`config.mk`:
```
export PLATFORM = ihp-sg13g2
export DESIGN_NAME = bcd_sub_seq
export DESIGN_NICKNAME = d
export VERILOG_FILES = /design/src/rtl/bcd_sub_seq.sv
export SDC_FILE = /design/constraint.sdc
export NUM_CORES = 1
export LEC_CHECK = 0
export ABC_AREA = 1
export BUFFER_PORTS_ARGS = -buffer_cell sg13g2_buf_2
export CAP_MARGIN = 25
export CORE_MARGIN = 24
export CORE_UTILIZATION = 30
export CTS_CLUSTER_SIZE = 6
export DETAILED_ROUTE_END_ITERATION = 10
export SYNTH_ARGS = -nofsm -noshare
export SYNTH_HDL_FRONTEND = slang
export SYNTH_SLANG_ARGS = --single-unit
```
`constraint.sdc`:
```
create_clock -name clk -period 2.15 [get_ports clk]
set_input_delay 0.1075 -clock clk [delete_from_list [all_inputs] [get_ports clk]]
set_output_delay 0.1075 -clock clk [all_outputs]
set_load 0.02 [all_outputs]
```
`src/rtl/bcd_sub_seq.sv`:
```
// Digit-serial packed-BCD subtractor: diff = x - y - borrow_in.
// Processes one decimal digit per clock, least-significant digit first.
// Handshake: start is accepted whenever busy=0, which includes the done
// cycle. busy is high while digits are being processed. done pulses for
// one cycle when diff/borrow_out/invalid have just been updated.
module bcd_sub_seq #(
    parameter int DIGITS = 4
) (
    input  logic                  clk,
    input  logic                  reset,
    input  logic                  start,
    input  logic [4*DIGITS-1:0]   x,
    input  logic [4*DIGITS-1:0]   y,
    input  logic                  borrow_in,
    output logic                  busy,
    output logic                  done,
    output logic [4*DIGITS-1:0]   diff,
    output logic                  borrow_out,
    output logic                  invalid
);

    localparam int W  = 4 * DIGITS;
    localparam int IW = (DIGITS > 1) ? $clog2(DIGITS) : 1;

    typedef enum logic [1:0] {
        IDLE = 2'd0,
        CALC = 2'd1,
        DONE = 2'd2
    } state_t;

    state_t          state;
    state_t          next_state;

    // Operand shift registers: the digit being processed is always in [3:0].
    logic [W-1:0]    x_sh;
    logic [W-1:0]    y_sh;
    // Result shift register: new digits enter at the top and move down,
    // so after DIGITS shifts digit 0 sits in [3:0].
    logic [W-1:0]    acc;
    logic [W-1:0]    acc_next;
    logic            borrow;
    logic            borrow_next;
    logic            inv_acc;
    logic [IW-1:0]   idx;

    logic            accept;
    logic            last;
    logic [3:0]      x_dig;
    logic [3:0]      y_dig;
    logic [4:0]      t;
    logic [3:0]      dig;
    logic            digit_bad;

    // State register.
    always_ff @(posedge clk) begin
        if (reset) begin
            state <= IDLE;
        end else begin
            state <= next_state;
        end
    end

    // Next-state logic and status outputs.
    always_comb begin
        next_state = state;
        busy       = 1'b0;
        done       = 1'b0;
        accept     = 1'b0;
        last       = (idx == IW'(DIGITS - 1));
        case (state)
            IDLE: begin
                if (start) begin
                    accept     = 1'b1;
                    next_state = CALC;
                end
            end
            CALC: begin
                busy = 1'b1;
                if (last) begin
                    next_state = DONE;
                end
            end
            DONE: begin
                done = 1'b1;
                if (start) begin
                    accept     = 1'b1;
                    next_state = CALC;
                end else begin
                    next_state = IDLE;
                end
            end
            default: begin
                next_state = IDLE;
            end
        endcase
    end

    // One-digit subtract with ten's-complement correction on underflow.
    always_comb begin
        x_dig       = x_sh[3:0];
        y_dig       = y_sh[3:0];
        t           = {1'b0, x_dig} - {1'b0, y_dig} - {4'b0000, borrow};
        digit_bad   = (x_dig > 4'd9) || (y_dig > 4'd9);
        dig         = t[3:0];
        borrow_next = 1'b0;
        if (t[4]) begin
            dig         = t[3:0] + 4'd10;
            borrow_next = 1'b1;
        end
        acc_next = (acc >> 4) | (W'(dig) << (W - 4));
    end

    // Operand capture, per-digit accumulation and result publication.
    always_ff @(posedge clk) begin
        if (reset) begin
            x_sh       <= '0;
            y_sh       <= '0;
            acc        <= '0;
            borrow     <= 1'b0;
            inv_acc    <= 1'b0;
            idx        <= '0;
            diff       <= '0;
            borrow_out <= 1'b0;
            invalid    <= 1'b0;
        end else if (accept) begin
            x_sh    <= x;
            y_sh    <= y;
            acc     <= '0;
            borrow  <= borrow_in;
            inv_acc <= 1'b0;
            idx     <= '0;
        end else if (state == CALC) begin
            x_sh    <= x_sh >> 4;
            y_sh    <= y_sh >> 4;
            acc     <= acc_next;
            borrow  <= borrow_next;
            inv_acc <= inv_acc | digit_bad;
            idx     <= idx + IW'(1);
            if (last) begin
                diff       <= acc_next;
                borrow_out <= borrow_next;
                invalid    <= inv_acc | digit_bad;
            end
        end
    end

endmodule

```
`ihp-sg13g2_excerpts/config.mk`:
```
# From ihp-sg13g2/config.mk (excerpt)
# A value set with ?= is a default, which the design's own settings replace.
export DONT_USE_CELLS += \
sg13g2_lgcp_1 \
sg13g2_sighold \
sg13g2_slgcp_1 \
sg13g2_dfrbp_2
export IO_PLACER_V ?= Metal2
export IO_PLACER_H ?= Metal3
export CORE_MARGIN ?= 17.5
export PLACE_DENSITY ?= 0.65
export MIN_ROUTING_LAYER    ?= Metal2
export MAX_ROUTING_LAYER    ?= Metal5
```
`ihp-sg13g2_excerpts/tech.lef`:
```
# From ihp-sg13g2/lef/sg13g2_tech.lef (excerpt)
LAYER Metal1
  TYPE ROUTING ;
  DIRECTION HORIZONTAL ;
  PITCH 0.42 ;
  WIDTH 0.16 ;
END Metal1
LAYER Metal2
  TYPE ROUTING ;
  DIRECTION VERTICAL ;
  PITCH 0.48 ;
  WIDTH 0.20 ;
END Metal2
LAYER Metal3
  TYPE ROUTING ;
  DIRECTION HORIZONTAL ;
  PITCH 0.42 ;
  WIDTH 0.20 ;
END Metal3
LAYER Metal4
  TYPE ROUTING ;
  DIRECTION VERTICAL ;
  PITCH 0.48 ;
  WIDTH 0.20 ;
END Metal4
LAYER Metal5
  TYPE ROUTING ;
  DIRECTION HORIZONTAL ;
  PITCH 0.42 ;
  WIDTH 0.20 ;
END Metal5
# From ihp-sg13g2/lef/sg13g2_stdcell.lef (excerpt)
SITE CoreSite
  CLASS CORE ;
  SIZE 0.48 BY 3.78 ;
END CoreSite
```
`ihp-sg13g2_excerpts/setRC.tcl`:
```
# From ihp-sg13g2/setRC.tcl (excerpt)
# Resistance in kohm and capacitance in pF, per um of wire. Final timing uses extracted values instead.
set_layer_rc -layer Metal2 -resistance 2.53519E-03 -capacitance 1.69121E-04
set_layer_rc -layer Metal3 -resistance 1.54329E-03 -capacitance 1.82832E-04
set_layer_rc -layer Metal4 -resistance 6.31424E-04 -capacitance 1.66454E-04
set_layer_rc -layer Metal5 -resistance 6.84051E-04 -capacitance 8.57431E-05
set_wire_rc -signal -resistance 2.07259E-03 -capacitance 1.73072E-04
set_wire_rc -clock -resistance 2.48603E-03 -capacitance 1.44812E-04
```
`ihp-sg13g2_excerpts/cells.lib`:
```
/* Parts of the Liberty data used for synthesis and timing (excerpt, values as in the source). It
   holds, for a selection of cell families, the type with the most instances after synthesis (run
   1). Some cells of the worst setup path after layout (run 1) are included. Delay tables are given
   for some arcs of that path, cut to the rows and columns near its slews and loads. Of an arc's
   conditions, only those that set its delay on the path are kept. Everything else is left out. */
/* ihp-sg13g2/lib/sg13g2_stdcell_typ_1p20V_25C.lib */
library (sg13g2_stdcell_typ_1p20V_25C) {
  delay_model : table_lookup;
  capacitive_load_unit (1,pf);
  leakage_power_unit : "1pW";
  time_unit : "1ns";
  voltage_unit : "1V";
  input_threshold_pct_fall : 50;
  input_threshold_pct_rise : 50;
  nom_temperature : 25;
  nom_voltage : 1.2;
  output_threshold_pct_fall : 50;
  output_threshold_pct_rise : 50;
  slew_lower_threshold_pct_fall : 20;
  slew_lower_threshold_pct_rise : 20;
  slew_upper_threshold_pct_fall : 80;
  slew_upper_threshold_pct_rise : 80;
  operating_conditions (sg13g2_stdcell_typ_1p20V_25C) {
    process : 1;
    temperature : 25;
    voltage : 1.2;
  }
  lu_table_template (TIMING_DELAY_7x7ds1) {
    variable_1 : input_net_transition;
    variable_2 : total_output_net_capacitance;
  }
  cell (sg13g2_a21oi_1) {
    area : 9.072;
    cell_leakage_power : 114.477;
    pin (Y) {
      direction : "output";
      function : "!((A1*A2)+B1)";
      max_capacitance : 0.3;
    }
    pin (A1) {
      direction : "input";
      capacitance : 0.00301392;
    }
    pin (A2) {
      direction : "input";
      capacitance : 0.00304949;
    }
    pin (B1) {
      direction : "input";
      capacitance : 0.00287829;
    }
  }
  cell (sg13g2_a22oi_1) {
    area : 10.8486;
    pin (Y) {
      direction : "output";
      function : "!((A1*A2)+(B1*B2))";
      max_capacitance : 0.3;
      timing () {
        related_pin : "B2";
        timing_sense : negative_unate;
        timing_type : combinational;
        when : "(A1 * !A2)";
        cell_rise (TIMING_DELAY_7x7ds1) {
          index_1 ("0.0966, 0.174");
          index_2 ("0.001, 0.0234");
          values ( \
            "0.0767183, 0.216653", \
            "0.0944001, 0.250369" \
          );
        }
      }
    }
    pin (A1) {
      direction : "input";
      capacitance : 0.00310361;
    }
    pin (A2) {
      direction : "input";
      capacitance : 0.00309569;
    }
    pin (B1) {
      direction : "input";
      capacitance : 0.00303787;
    }
    pin (B2) {
      direction : "input";
      capacitance : 0.00301539;
    }
  }
  cell (sg13g2_buf_1) {
    area : 7.2576;
    pin (X) {
      direction : "output";
      function : "A";
      max_capacitance : 0.3;
      timing () {
        related_pin : "A";
        timing_sense : positive_unate;
        timing_type : combinational;
        cell_rise (TIMING_DELAY_7x7ds1) {
          index_1 ("0.0186, 0.0966, 0.174, 0.3294");
          index_2 ("0.001, 0.0234, 0.039, 0.0648");
          values ( \
            "0.0497009, 0.115315, 0.158891, 0.230819", \
            "0.0829743, 0.149228, 0.192875, 0.26469", \
            "0.103788, 0.170779, 0.214343, 0.286279", \
            "0.132908, 0.202704, 0.246186, 0.317797" \
          );
        }
      }
    }
    pin (A) {
      direction : "input";
      capacitance : 0.00226339;
    }
  }
  cell (sg13g2_dfrbpq_1) {
    area : 48.9888;
    cell_leakage_power : 510.516;
    pin (Q) {
      direction : "output";
      function : "IQ";
      max_capacitance : 0.3;
      timing () {
        related_pin : "CLK";
        timing_sense : non_unate;
        timing_type : rising_edge;
        cell_fall (TIMING_DELAY_7x7ds1) {
          index_1 ("0.0186, 0.0966, 0.174");
          index_2 ("0.001, 0.0234");
          values ( \
            "0.154285, 0.209118", \
            "0.191894, 0.246853", \
            "0.217177, 0.272107" \
          );
        }
      }
    }
    pin (CLK) {
      direction : "input";
      capacitance : 0.00276968;
    }
    pin (D) {
      direction : "input";
      capacitance : 0.00141962;
    }
    pin (RESET_B) {
      direction : "input";
      capacitance : 0.00508666;
    }
    ff (IQ,IQN) {
      clear : "RESET_B'";
      clocked_on : "CLK";
      next_state : "D";
    }
  }
  cell (sg13g2_inv_1) {
    area : 5.4432;
    cell_leakage_power : 63.0032;
    pin (Y) {
      direction : "output";
      function : "!(A)";
      max_capacitance : 0.3;
      timing () {
        related_pin : "A";
        timing_sense : negative_unate;
        timing_type : combinational;
        cell_rise (TIMING_DELAY_7x7ds1) {
          index_1 ("0.0186, 0.0966, 0.174, 0.3294, 0.6408");
          index_2 ("0.001, 0.0234, 0.039");
          values ( \
            "0.0205647, 0.0848969, 0.128137", \
            "0.0398334, 0.127379, 0.172342", \
            "0.0494593, 0.16103, 0.211237", \
            "0.06145, 0.213087, 0.276414", \
            "0.0755205, 0.288689, 0.374069" \
          );
        }
      }
    }
    pin (A) {
      direction : "input";
      capacitance : 0.00286745;
    }
  }
  cell (sg13g2_nand2_1) {
    area : 7.2576;
    pin (Y) {
      direction : "output";
      function : "!(A*B)";
      max_capacitance : 0.3;
      timing () {
        related_pin : "A";
        timing_sense : negative_unate;
        timing_type : combinational;
        cell_fall (TIMING_DELAY_7x7ds1) {
          index_1 ("0.0186, 0.0966, 0.174");
          index_2 ("0.001, 0.0234, 0.039");
          values ( \
            "0.0301493, 0.124142, 0.187883", \
            "0.0529312, 0.165599, 0.230177", \
            "0.0657727, 0.201198, 0.27019" \
          );
        }
      }
    }
    pin (A) {
      direction : "input";
      capacitance : 0.00288593;
    }
    pin (B) {
      direction : "input";
      capacitance : 0.00297812;
    }
  }
  cell (sg13g2_nor2_2) {
    area : 10.8864;
    pin (Y) {
      direction : "output";
      function : "!(A+B)";
      max_capacitance : 0.3;
      timing () {
        related_pin : "B";
        timing_sense : negative_unate;
        timing_type : combinational;
        cell_fall (TIMING_DELAY_7x7ds1) {
          index_1 ("0.0186, 0.0966, 0.174");
          index_2 ("0.001, 0.0234");
          values ( \
            "0.0197571, 0.0476104", \
            "0.0386333, 0.0870498", \
            "0.0485818, 0.112864" \
          );
        }
      }
    }
    pin (A) {
      direction : "input";
      capacitance : 0.00580332;
    }
    pin (B) {
      direction : "input";
      capacitance : 0.00560432;
    }
  }
  cell (sg13g2_o21ai_1) {
    area : 9.072;
    cell_leakage_power : 126.64;
    pin (Y) {
      direction : "output";
      function : "!((A1+A2)*B1)";
      max_capacitance : 0.3;
    }
    pin (A1) {
      direction : "input";
      capacitance : 0.00337155;
    }
    pin (A2) {
      direction : "input";
      capacitance : 0.0033406;
    }
    pin (B1) {
      direction : "input";
      capacitance : 0.00320963;
    }
  }
}
```
# Yosys cells after proc, flatten, opt, wreduce, memory -nomap -nowiden
# Index checks and enable logic that the tools add are counted.
[op_classes]
reduce_logical = 7
magnitude_cmp = 2
bitwise_logic = 3
n_eq_ne = 5
addsub = 4
mux = 16
[op_table]
columns = ["op", "count"]
rows = [
  ["$mux 16", 4],
  ["$or 12x16->16", 1],
  ["$gt 4x4->1 const B", 2],
  ["$mux 1", 8],
  ["$pmux 2 s3", 1],
  ["$sub 4x4->5", 1],
  ["$sub 5x1->5", 1],
  ["$add 4x4->4 const B", 1],
  ["$eq 2x2->1 const B", 2],
  ["$mux 2", 2],
  ["$mux 4", 1],
  ["$ne 2x2->1 const B", 2],
  ["$reduce_or 2->1", 2],
  ["$reduce_and 3->1", 1],
  ["$add 2x1->2 const B", 1],
  ["$eq 2x1->1 const B", 1],
  ["$logic_not 2->1", 1],
  ["$reduce_and 2->1", 1],
  ["$reduce_bool 2->1", 1],
  ["$logic_or 1x1->1", 1],
  ["$not 1->1", 1],
  ["$or 1x1->1", 1],
]
[totals]
reg_bits = 72

# Longest topological paths before layout
# Gate-level depths: netlist (run 1).
[logic_depth]
word_depth = 5
mapped_depth = 13

# Least setup slack after synthesis (run 1)
# Ideal clock, no wire load.
[synth_path]
path_kind = "register -> register"
start = "register borrow"
end = "register diff[14]"
t_arrival_ns = 0.923
path_slack_ns = 1.107
path_buffers = 0
setup_time_ns = 0.120
stages_incl_launch_ff = 11
t_required_ns = 2.030
cell_sequence = "dfrbpq_1 nand2_2 a21oi_2 nand2_2 nor2b_2 xnor2_1 nand2b_1 nand3_1 nand2_2 nor2_1 nor2_1"
[synth_between]
elab_chain_cells = 4
[synth_rtl]
columns = ["element", "line", "rtl"]
rows = [
  ["from (decl)", "41", "logic borrow;"],
  ["from (signal assigned)", "129", "borrow <= borrow_in;"],
  ["from (signal assigned)", "136", "borrow <= borrow_next;"],
  ["$sub 5x1->5 *", "102", "t = {1'b0, x_dig} - {1'b0, y_dig} - {4'b0000, borrow};"],
  ["$add 4x4->4", "107", "dig = t[3:0] + 4'd10;"],
  ["$mux 4 *", "106", "if (t[4]) begin"],
  ["$or 12x16->16 *", "110", "acc_next = (acc >> 4) | (W'(dig) << (W - 4));"],
  ["to (signal assigned)", "140", "diff <= acc_next;"],
  ["to (decl)", "17", "output logic [4*DIGITS-1:0] diff,"],
]
# Mark *: on every way between the ends. The rest lies on a longest branch, timed or not.
# A chain may end at the register's enable or synchronous reset.

# Final worst setup path (run 1)
[layout_path]
start = "register state[0]"
end = "register x_sh[6]"
[layout_between]
elab_chain_cells = 4
[layout_rtl]
columns = ["element", "line", "rtl"]
rows = [
  ["from (decl)", "31", "state_t state;"],
  ["from (signal assigned)", "59", "state <= next_state;"],
  ["$eq 2x2->1 or $logic_not 2->1 (tied branches)", "70", "case (state)"],
  ["$reduce_or 2->1 (no source line)", "--", ""],
  ["$mux 1", "--", ""],
  ["$mux 16 or $reduce_bool 2->1 (tied branches)", "--", ""],
  ["to (signal assigned)", "133", "x_sh <= x_sh >> 4;"],
  ["to (decl)", "35", "logic [W-1:0] x_sh;"],
]
# Parallel ways exist; a longest one is shown, timed or not.

# The excerpt's cells in the synthesized netlist (run 1)
[synth_cells_by_type]
columns = ["cell_type", "count", "area_um2"]
rows = [
  ["dfrbpq_1", 68, 3331.2],
  ["o21ai_1", 44, 399.2],
  ["a21oi_1", 36, 326.6],
  ["inv_1", 32, 174.2],
  ["nand2_1", 27, 196.0],
  ["a22oi_1", 18, 195.3],
  ["buf_1", 16, 116.1],
  ["nor2_2", 5, 54.4],
  ["types not in the excerpt (16)", 88, 905.4],
  ["total", 334, 5698.4],
]

# Slew, load and delay along the final worst setup path (run 1)
# Loads are pin plus wire capacitance. Wire resistance can move a delay away from a plain table lookup.
[layout_launch]
path_kind = "register -> register"
launch_clk_at_ns = 0.3285
[layout_arcs]
columns = ["cell_type", "pins", "edge_in_out", "input_wire_delay_ns", "input_slew_ns", "output_load_pF", "cell_delay_ns"]
rows = [
  ["dfrbpq_1", "CLK to Q", "rise to fall", 0.0000, 0.0317, 0.0064, 0.1738],
  ["inv_1", "A to Y", "fall to rise", 0.0000, 0.0289, 0.0115, 0.0546],
  ["nand2_1", "A to Y", "rise to fall", 0.0001, 0.0544, 0.0354, 0.1919],
  ["inv_1", "A to Y", "fall to rise", 0.0005, 0.2064, 0.0193, 0.1495],
  ["buf_1", "A to X", "rise to rise", 0.0001, 0.1272, 0.0322, 0.1820],
  ["nor2_2", "B to Y", "rise to fall", 0.0005, 0.1370, 0.0210, 0.0942],
  ["buf_1", "A to X", "fall to fall", 0.0003, 0.0671, 0.0316, 0.1471],
  ["buf_1", "A to X", "fall to fall", 0.0004, 0.1035, 0.0299, 0.1585],
  ["a22oi_1", "B2 to Y", "fall to rise", 0.0003, 0.0988, 0.0065, 0.1116],
  ["a21oi_1", "A1 to Y", "rise to fall", 0.0001, 0.0935, 0.0022, 0.0731],
]
[layout_capture]
t_arrival_ns = 1.6670
t_required_ns = 2.3608
path_slack_ns = 0.6938

==> results.md, run 1 <==
Setup path:
- The startpoint kind of the worst setup timing path is a flip-flop.
- The count of cells along the worst register-to-register path is 9.
- The highest fanout seen on the critical path is 8.
- For the worst setup path, the data arrival time is 1.67 ns.
- STA puts the critical path data required time at ~2.4 ns.
- The worst setup path category is flip-flop to flip-flop.
- STA classifies the critical path endpoint as a flip-flop.

Power:
- The part of the power in combinational logic is a little over a tenth.
- The ratio of total power to cell area is ~400 nW/µm².
- The fraction of power consumed by the clock network is around 31%.
- The worst-case IR drop observed on VDD is 5280 µV.
- Summed over all cells, the static leakage comes to between 700 and 800 nW.
- The overall power is approximately 3.1 mW.
- The internal power is between 2 and 2.5 mW.
- Net switching is 18.7% of the power.
- The analysis attributes to net switching a power of between 500 and 600 µW.
- The portion of total power attributed to sequential cells is around three fifths.

Synthesis:
- The synthesized netlist contains 24 unique library cells.
- Synthesis handed over a netlist of 334 instances.
- For this run, the number of Yosys warnings is 1.
- The fraction of the yosys area taken by sequential cells is about three fifths.
- Summing every instance area after synthesis gives approximately 5700 µm².
- In this run, synthesis produced a sequential element count of 68.
- The post-synthesis average cell area is approximately 17 µm².

Timing:
- The shortest period the worst path allows is ~1.5 ns.
- The transition time at the pin with the least slew margin is 0.230 ns.
- The hold violation count in the final report is 0.
- Final hold analysis gives a worst-case slack of 0.00933 ns.
- The setup TNS after final layout is 0 ns.
- The clock skew is about 0.0046 ns.
- The maximum operating frequency is around 690 MHz.
- The worst max-slew margin expressed relative to the limit is 90.8%.
- Setup repair after global routing left no endpoint under its margin.
- The setup violation total in the final timing report is 0.
- The part of the cycle the worst path needs is 67.7%.
- The final max-slew violation count is 0.
- The max-fanout violation count is 1.

Hold path:
- The worst hold path was traced through 3 stages.
- The worst hold-check path type is primary input to flip-flop.

Drt:
- The detail route stage leaves a number of antenna-violating nets equal to 0.
- The routed design uses around 4.8 mm of Metal3 wire.
- The routed wire length per instance is 21.9 µm.
- The first detailed-routing pass ran for 4 iterations.
- The number of vias in the routed layout is 2733.
- In this run, the number of DRC markers left after iteration 0 of detailed routing was 163.
- Summed over all layers, the routed wires come to 11.4 mm.
- For this run, design rule violations remaining after detail routing come to 0.
- The routed design uses approximately 170 µm of Metal4 wire.
- The number of vias per cell is between 5 and 6.
- The Metal2 wire length is 6.32 mm.

Finish:
- The count of antenna diodes in the layout is 0.
- Registers take 3330 µm².
- The layout filler cell count is 1128.
- In the final design database the tool counted 545 nets.
- The area of the multi-input gates is 2000 µm².
- The area growth from synthesis to final layout is 33.5%.
- In the layout the commonest cells are 68 x dfrbpq_1, 68 x tiehi, 55 x buf_2.
- Cells with a size suffix above 1 make up a little under a fifth of the layout.

Clock tree:
- The total clock buffers created by CTS is 17.
- The number of gates resized after CTS is 0.
- The clock tree synthesis step divided the H-tree into 4 levels.
- Clock-pin slew was measured on the worst setup and hold paths at approximately 0.030 ns.
- Counting along the longest clock path gives a buffer depth of 2.
- TritonCTS built the clock tree.
- CTS saw 68 sinks.
- The number of buffers inserted by post-CTS setup repair is 0.
- The root buffer cell chosen for the clock tree is buf_4.
- The clock insertion delay at the later pin of the skew report is between 0.3 and 0.4 ns.

Die:
- The inserted tap cell count is 0.
- The area of the die is around 35000 µm².
- The die is roughly 190 µm wide.
- The die outline height is around 190 µm.
- The initial core utilization is 31.3%.
- The area of the core is approximately 18000 µm².
- After floorplanning, the core was divided into 35 placement rows.
- The number of top-level pins is 56.

GRT:
- The number of global-route vias before repair is between 2000 and 3000.
- The remaining global-route overflow is 0.
- The initial antenna violation count was 0.
- The global-route wire length before repair is ~18 mm.
- The total routing resource utilization after global routing is 4.64%.
- Entering global routing, the biggest net connects 17 pins.

Run:
- Across the run, the number of max-cap violations was 0.

Placed design:
- The global placement routability congestion is about 0.50.
- The count of buffers from port buffering is 55.
- After legalization and detailed placement, the total HPWL measured ~9.0 mm.

Outcome:
- The checks that failed: max-fanout violations.
- The flow ran to the end, but the final reports show violations.
## registers in the layout, indices dropped and copies added, names as in the netlist
signal / count
diff: 16
x_sh: 16
y_sh: 16
acc: 12
idx: 2
state: 2
borrow: 1
borrow_out: 1
inv_acc: 1
invalid: 1
## power groups by stage
stage	clock, mW	sequential, mW	combinational [mW]
after floorplan	0	1.83	0.211
after global placement	0	1.83	0.286
after detailed placement	0	1.83	0.292
after CTS	0.962	1.81	0.321
after global routing	1.01	1.82	0.363
final	0.937	1.81	0.323
## synthesized netlist by cell type, drive strengths merged
cell	n	area, µm²
a21o	7	88.9
a21oi	40	385
a221oi	7	102
a22oi	18	195
buf	20	152
dfrbpq	68	3330
inv	36	210
nand2	35	283
nand2b	4	36.3
nand3	11	99.8
nor2	26	207
nor2b	4	39.9
nor3	5	45.4
o21ai	44	399
tiehi	1	7.26
xnor2	6	87.1
xor2	2	29.0
## cell type report
class / instances / area share (%)
clock buffers: 17 / 5.15
flip-flops and latches: 68 / 43.8
repair buffers: 109 / 14.7
multi-input cells: 209 / 26.3
clock inverters: 12 / 0.859
inverters: 36 / 2.77
tie cells: 68 / 6.49
## metal layers
| layer | vias to the layer above | part of all wire (%) | global-route usage (%) |
|---|---|---|---|
| Metal5 | - | 0.097 | 0 |
| Metal4 | 4 | 1.5 | 0 |
| Metal3 | 41 | 43 | 7.34 |
| Metal2 | 1207 | 56 | 11.7 |
| Metal1 | 1481 | - | - |
## worst max-delay path, cell delays in order, from the launching register on
cell,delay (ns)
dfrbpq_1,0.17
inv_1,0.05
nand2_1,0.19
inv_1,0.15
buf_1,0.18
nor2_2,0.09
buf_1,0.15
buf_1,0.16
a22oi_1,0.11
a21oi_1,0.07
## path summary, 6_finish.rpt
kind | from | slack [ns] | end
worst max-delay path | state[0]$_SDFFE_PP0P_ | 0.69 | x_sh[6]$_SDFFE_PP0P_
worst max register to register | state[0]$_SDFFE_PP0P_ | 0.69 | x_sh[6]$_SDFFE_PP0P_
worst min register to register | acc[5]$_SDFFE_PP0P_ | 0.29 | diff[1]$_SDFFE_PP0P_
worst min-delay path | y[2] | 0.009 | y_sh[2]$_SDFFE_PP0P_
## cell families (layout without fill, tap and decap cells)
group | count (synthesis) | after routing | synth area share (%)
AND/OR/NAND/NOR | 85 | 85 | 12.5
XOR/XNOR | 8 | 8 | 2.04
AO/OA/AOI/OAI | 116 | 116 | 20.5
flip-flops | 68 | 68 | 58.5
buffers and inverters | 56 | 174 | 6.37
other | 1 | 68 | 0.127
## stage by stage
stage / instances / setup WS (ns) / util, % / instance area [µm²]
6_report: 519 / 0.694 / 41.7 / 7610
5_1_grt: 519 / 0.524 / 41.7 / 7610
4_1_cts: 519 / 0.696 / 41.7 / 7610
3_5_place_dp: 465 / 0.705 / 37.0 / 6740
3_3_place_gp: 465 / 0.756 / 37.0 / 6740
2_1_floorplan: 401 / 1.11 / - / 6190
## repair_timing
| item | CTS | global route |
|---|---|---|
| setup endpoints to repair | 0 | 0 |
| endpoints found under the hold margin | 25 | 0 |
| hold buffers | 25 | 0 |
(Power assumes the default switching activity.)
==> inputs of run 2 (changes only) <==
==> constraint.sdc (replaced) <==
create_clock -name clk -period 1.4 [get_ports clk]
set_input_delay 0.07 -clock clk [delete_from_list [all_inputs] [get_ports clk]]
set_output_delay 0.07 -clock clk [all_outputs]
set_load 0.02 [all_outputs]
==> run 2 against run 1 <==
  * The run still ends with max-fanout violations unresolved
  * Sequential power increased by 54%
  * Cell count increased by 2.3%
  * First-iteration DRC count increased by 8.6%
==> results.md, run 2 (synthesis gave the netlist of run 1 again) <==
Placed design:
- The count of buffers from port buffering is 55.
- The half-perimeter wire length after detailed placement is about 8.9 mm.
- The global placement routability congestion is roughly 0.50.
- At the placement stage, the worst setup path has a slack of 0.149 ns.

Finish:
- From synthesis to final layout, the design area changed by 36.3%.
- The share of layout cells above drive strength 1 is ~18%.
- In the final layout, flip-flops and latches occupy approximately 3300 µm².
- Leaving out fill and tap cells, the most frequent cells in the layout are 68 x dfrbpq_1, 68 x tiehi, 59 x buf_2.
- Summing all multi-input logic gate instances after layout gives 2000 µm².
- For this run, the post-layout net count is about 560.
- The largest registers in the layout are diff x16, x_sh x16, y_sh x16.
- The count of antenna diodes in the layout is 0.
- The layout filler cell count is 1137.

Die:
- The initial core utilization is between 30% and 40%.
- During I/O placement, the number of pins put on the boundary was 56.
- During tapcell insertion the tool placed 0 well taps.
- The core region is 18200 µm².
- The chip width is 186 µm.
- The die outline height is about 190 µm.
- After floorplanning, the core was divided into 35 placement rows.
- The area of the die is between 30000 and 40000 µm².

Setup path:
- The arrival time at the worst endpoint is about 1.5 ns.
- STA puts the critical path data required time at 1.60 ns.
- The worst setup path is of the flip-flop to flip-flop kind.
- The kind of cell with the highest combined delay along the critical path is buffers and inverters.
- The origin of the critical flop-to-flop path is state[0]$_SDFFE_PP0P_.
- Counting stages on the worst path, the most repeated cell is buf_1.
- The endpoint class of the critical path is a flip-flop.
- In this run the worst path has a maximum fanout of 8.
- The timing startpoint of the critical path is state[0]$_SDFFE_PP0P_.
- For this run, the slowest stage of the critical path takes between 0.15 and 0.2 ns.
- Traced cell by cell, the critical path runs through inv_1, nand2_1, inv_1, buf_1, buf_1, buf_1, a22oi_1, nor2_1.
- The count of cells along the worst register-to-register path is 8.
- The count of cell instances traversed by the critical path is 8.
- Together, buffers and inverters on the worst path number 5.
- The startpoint kind of the worst setup timing path is a flip-flop.
- The largest individual stage delay along the critical path comes from the cell buf_1.

Drt:
- The number of DRC markers in iteration 0 is approximately 180.
- The total routed wirelength is 11.6 mm.
- After detailed routing, the number of remaining DRC violations is 0.
- Using the TritonRoute via totals, the vias-per-cell ratio works out to approximately 5.2.
- The detailed-router iteration count before antenna repair is 4.
- The residual antenna-violating net count after detailed routing is 0.
- Dividing the detail-routed wire length by the instance count gives ~22 µm.
- Across all layers, the routed design uses approximately 2800 vias.

GRT:
- The first global-routing pass estimated 18.4 mm of wire.
- The initial antenna violation count was 0.
- The number of global-route vias before repair is 2919.
- Entering global routing, the biggest net connects 17 pins.
- Global routing finished with a remaining overflow of 0.
- For this run, the total global-route usage over all layers was measured as approximately 4.8%.

Clock tree:
- For the worst-skew pair, the clock arrives at the later sink with an insertion delay of between 0.3 and 0.4 ns.
- The tree built by TritonCTS fans out to 68 sinks.
- The clock tree root driver cell is buf_4.
- The total clock buffers created by CTS is 17.
- The clock edge transition at the registers on the reported setup and hold paths is roughly 0.03 ns.
- Counting along the longest clock path gives a buffer depth of 2.
- The CTS tree is built.
- CTS built an H-tree with a depth of 4.

Timing:
- The final max-slew violation count is 0.
- The setup violation total in the final timing report is 0.
- The worst hold-check slack is roughly 0.020 ns.
- The final critical path takes up about nine tenths of the cycle.
- The worst setup margin is about 0.14 ns.
- Derived from the worst setup path, the maximum achievable clock frequency is 794 MHz.
- The setup TNS after final layout is 0 ns.
- Setup repair after global routing left no endpoint under its margin.
- The clock arrives with 0.00555 ns of skew.
- For the pin with the worst max-slew slack, the measured transition is 0.339 ns.
- The max-fanout violation count is 1.
- The shortest period the worst path allows is 1.26 ns.
- The worst max-slew margin expressed relative to the limit is 86.5%.
- The hold violation count in the final report was 0.

Power:
- The maximum ir drop on the vdd rail is between 5000 and 6000 µV.
- The leakage power figure is ~690 nW.
- Dividing total power by cell area gives a power density of just over 600 nW/µm².
- Power comes to between 4 and 5 mW.

Outcome:
- The run finished, with violations left.
- The final reports fail on max-fanout violations.

Hold path:
- Along the worst hold path, the cell count comes to 4.
- The worst hold-check path type is primary input to flip-flop.
- In this run the most critical hold path is launched from y[8].

Run:
- Across the run, the number of max-cap violations was 0.
[run 2: cell types whose count changed in the layout (fill, tap and decap cells not counted)]
cell	change
buf_1	+1
buf_2	+4
dlygate4sd3_1	+7
[run 2: power by group]
group	total [mW]	internal (mW)	switching, mW
combinational	0.512	0.215	0.297
sequential	2.79	2.75	0.0370
clock	1.44	0.885	0.554
total	4.74	3.85	0.888
[run 2: worst register-to-register path: stages, from the launching register on]
cell and delay, ns:
dfrbpq_1 0.18, inv_1 0.05, nand2_1 0.10, inv_1 0.17
buf_1 0.19, buf_1 0.18, buf_1 0.13, a22oi_1 0.08
nor2_1 0.06
[run 2: worst paths after layout]
| path | end | slack [ns] |
|---|---|---|
| max reg2reg | x_sh[15]$_SDFFE_PP0P_ | 0.14 |
| min | y_sh[8]$_SDFFE_PP0P_ | 0.02 |
| max | x_sh[15]$_SDFFE_PP0P_ | 0.14 |
| min reg2reg | diff[2]$_SDFFE_PP0P_ | 0.29 |
[run 2: area by class of cell]
class,instances,share of cell area [%]
Multi-Input combinational cell,209,25.7
Clock inverter,12,0.841
Clock buffer,17,5.05
Tie cell,68,6.36
Sequential cell,68,42.9
Timing Repair Buffer,121,16.4
Inverter,36,2.71
[run 2: what timing repair did]
item / 4_1_cts / 5_1_grt
endpoints found under the setup margin: 1 / 1
pin swaps: 1 / 0
hold buffers: 32 / 0
setup buffers: 1 / 0
gates resized for setup: 2 / 1
hold endpoints to repair: 33 / 0
[run 2: per-layer routing]
layer / track usage, % / wire length, µm / share of wire [%] / vias up
Metal1: - / - / - / 1503
Metal2: 12.4 / 6490 / 56 / 1231
Metal3: 7.26 / 4850 / 42 / 32
Metal4: 0 / 212 / 1.8 / 0
Metal5: 0 / 0 / 0 / -
[run 2: through the flow]
| step | util [%] | std cells | cell area, µm² |
|---|---|---|---|
| 6_report | 42.6 | 531 | 7770 |
| 5_1_grt | 42.6 | 531 | 7770 |
| 3_3_place_gp | 37.2 | 469 | 6770 |
| 3_5_place_dp | 37.2 | 469 | 6770 |
| 2_1_floorplan | - | 401 | 6190 |
| 4_1_cts | 42.6 | 531 | 7760 |
==> inputs of run 3 (changes only) <==
--- a/config.mk
+++ b/config.mk
@@ -12,6 +12,7 @@
 export CORE_UTILIZATION = 30
 export CTS_CLUSTER_SIZE = 6
 export DETAILED_ROUTE_END_ITERATION = 10
+export GPL_TIMING_DRIVEN = 0
 export SYNTH_ARGS = -nofsm -noshare
 export SYNTH_HDL_FRONTEND = slang
 export SYNTH_SLANG_ARGS = --single-unit
==> run 3 against run 2 <==
  * The run still ends with max-fanout violations unresolved
  * Design area up 1.3%
  * Non-clock buffer count is 10 higher
  * Cell count grew 1.9%
  * Core utilization rose by 0.57 points
  * Register-to-register slack got worse by 0.02 ns
  * Critical path depth shrank 2
  * Sequential share of layout area is 0.56 points lower
  * Critical path type is now flip-flop to primary output
  * Highest routed layer unchanged
==> results.md, run 3 (synthesis gave the netlist of run 1 again) <==
Drt:
- Summed over all layers, the routed wires come to around 13 mm.
- After detailed routing, the average wire length per cell comes to 24.1 µm.
- Dividing the detail-routed via count by the number of cells gives between 5 and 6.
- The routed layout has 2866 vias.
- The number of DRC markers in iteration 0 is about 150.
- The residual antenna-violating net count after detailed routing is 0.
- For this run, the detailed router's first-pass iteration total came to 4.
- The number of DRC violations after detailed routing is 0.

Hold path:
- The worst hold-check path type is primary input to flip-flop.

Power:
- Sequential cells account for just under 60% of the total power.
- The fraction of power consumed by the clock network is between 30% and 40%.
- The internal power is 3.86 mW.
- The leakage power figure is around 690 nW.
- The switching portion of total power is between 10% and 20%.
- VDD sags by at most roughly 6600 µV.
- The ratio of total power to cell area is 609 nW/µm².
- The part of the power in combinational logic is a little under an eighth.
- In this run the power spent charging and discharging nets is 929 µW.

Clock tree:
- The longest clock path from root to sink contains 2 buffers.
- The total clock buffers created by CTS is 17.
- The clock tree root driver cell is buf_4.
- The clock insertion delay at the later pin of the skew report is 0.33 ns.
- The CTS tree is built.
- Clock-pin slew was measured on the worst setup and hold paths at about 0.030 ns.
- The number of H-tree branching levels is 4.
- Clock tree synthesis found a total of a little under 70 sinks.

Setup path:
- The slowest library cell on the worst path is dfrbpq_1.
- The delay of the slowest critical-path stage is 0.18 ns.
- The highest fanout seen on the critical path is 8.
- The startpoint kind of the worst setup timing path is a flip-flop.
- The worst setup path category is flip-flop to primary output.
- At the worst endpoint, the required time is about 1.3 ns.
- Among the stages of the critical path, the cell type that occurs most often is buf_2.
- The signal on the critical path passes through inv_1, nor2_2, buf_2, buf_2, buf_1, buf_2.
- The arrival time at the worst endpoint is ~1.2 ns.
- STA classifies the critical path endpoint as a primary output.

Timing:
- The max-fanout violation count is 1.
- The shortest period the worst path allows is about 1.3 ns.
- The setup violation total in the final timing report is 0.
- The hold violation count in the final report came to 0.
- The transition time at the pin with the least slew margin is 0.242 ns.
- The final max-slew violation count was 0.
- Across the routed clock network, the largest skew measured is approximately 0.0067 ns.
- The worst max-slew margin expressed relative to the limit is around 90%.
- The part of the cycle the worst path needs is a little over 90%.
- After layout, the worst setup slack is between 0.1 and 0.15 ns.
- Summed over all failing endpoints, the final setup total negative slack is 0 ns.
- Final hold analysis gives a worst-case slack of ~0.043 ns.
- Derived from the worst setup path, the maximum achievable clock frequency is slightly below 800 MHz.

GRT:
- The number of global-route vias before repair is approximately 3100.
- The first global-routing pass estimated roughly 20 mm of wire.
- Entering global routing, the biggest net connects 17 pins.
- The total routing resource utilization after global routing is approximately 5.4%.
- The initial antenna violation count came to 0.
- Global routing finished with a remaining overflow of 0.

Placed design:
- Port buffering added 55 buffers.
- Once placement finished, the instance area stood at 6840 µm².
- The congestion estimate from routability-driven global placement came to ~0.50.
- Detailed placement finished with a half-perimeter wire length of between 10 and 15 mm.
- OpenSTA, run right after detailed placement, puts the worst setup slack at -0.126 ns.

Die:
- The core region is 18200 µm².
- Once the floorplan was initialized, standard cells occupied between 30% and 40% of the core.
- The die outline height is approximately 190 µm.
- The placement row count is 35.
- The die covers 34500 µm².
- The inserted tap cell count is 0.
- For this design the top-level I/O count stands at 56.
- The chip width is roughly 190 µm.

Outcome:
- The flow ran to the end, but the final reports show violations.
- The checks that failed: max-fanout violations.

Finish:
- After filler insertion, the fill cell instance count of the layout stands at about 1100.
- The top cell types in the final layout, fill and taps aside, are 68 x dfrbpq_1, 68 x tiehi, 64 x buf_2.
- The largest registers in the layout are diff x16, x_sh x16, y_sh x16.
- The net count of the finished layout is 567.
- The number of antenna diodes in the final layout is 0.
- Compared with the post-synthesis result, the final layout area differs by 38.1%.
- The share of layout cells above drive strength 1 is between 15 and 20%.
- Summing all non-filler instances in the final layout gives an area of a little under 8000 µm².
- The final design utilization is between 40 and 50%.

Run:
- Max-cap violations in this run came to 0.
==> run 3: cell count changes in the layout (fill, tap and decap cells not counted) <==
cell           change
inv_1              -1
buf_4              +1
buf_1              +3
buf_2              +5
nand2_1            -1
nand2_2            +1
dlygate4sd3_1      +1
inv_2              +1
==> run 3: metrics by stage <==
| stage | instances | power (mW) |
|---|---|---|
| after global routing | 541 | 4.98 |
| after global placement | 456 | 3.26 |
| final | 541 | 4.79 |
| after floorplan | 401 | 3.13 |
| after detailed placement | 477 | 3.29 |
| after CTS | 539 | 4.81 |
==> run 3: area by class of cell <==
| type | instances | area [µm²] | share of cell area (%) |
|---|---|---|---|
| sequential | 68 | 3330 | 42.3 |
| multi-input combinational | 209 | 2000 | 25.4 |
| timing repair buffer | 111 | 1220 | 15.5 |
| tie | 68 | 494 | 6.27 |
| clock buffer | 17 | 392 | 4.98 |
| inverter | 36 | 212 | 2.70 |
| buffer | 20 | 154 | 1.96 |
| clock inverter | 12 | 65.3 | 0.830 |
==> run 3: power by group through the flow <==
stage | Combinational (mW) | Clock (mW) | Sequential (mW)
after floorplan | 0.324 | 0 | 2.80
after global placement | 0.445 | 0 | 2.81
after detailed placement | 0.475 | 0 | 2.81
after CTS | 0.537 | 1.49 | 2.79
after global routing | 0.611 | 1.58 | 2.79
final | 0.543 | 1.46 | 2.79
==> run 3: worst max-delay path, delay by kind of cell (launching register included) <==
family,cells,cell delay (ns)
and+or+nand+nor,1,0.14
buffers and inverters,5,0.57
DFF,1,0.18
==> run 3: path summary, 6_finish.rpt <==
kind                               from                    to  slack, ns  cells past startpoint
setup / recovery  state[0]$_SDFFE_PP0P_                  busy       0.11                      6
hold reg to reg    y_sh[8]$_SDFFE_PP0P_  y_sh[4]$_SDFFE_PP0P_       0.30                      2
setup reg to reg  state[0]$_SDFFE_PP0P_  x_sh[5]$_SDFFE_PP0P_       0.12                      9
hold / removal                borrow_in   borrow$_SDFFE_PP0P_       0.04                      4
==> run 3: repair_timing <==
action | 4_1_cts | 5_1_grt
resized for setup | 5 | 4
endpoints found under the setup margin | 22 | 23
setup buffers | 0 | 2
endpoints found under the hold margin | 34 | 0
pin swaps | 0 | 1
hold buffers | 33 | 0
==> run 3: per-layer routing <==
layer	wire [µm]	GRT usage, %	up-vias
Metal5	0	0	-
Metal4	428	0.0655	0
Metal3	5360	7.96	70
Metal2	7270	14.3	1274
Metal1	-	-	1522
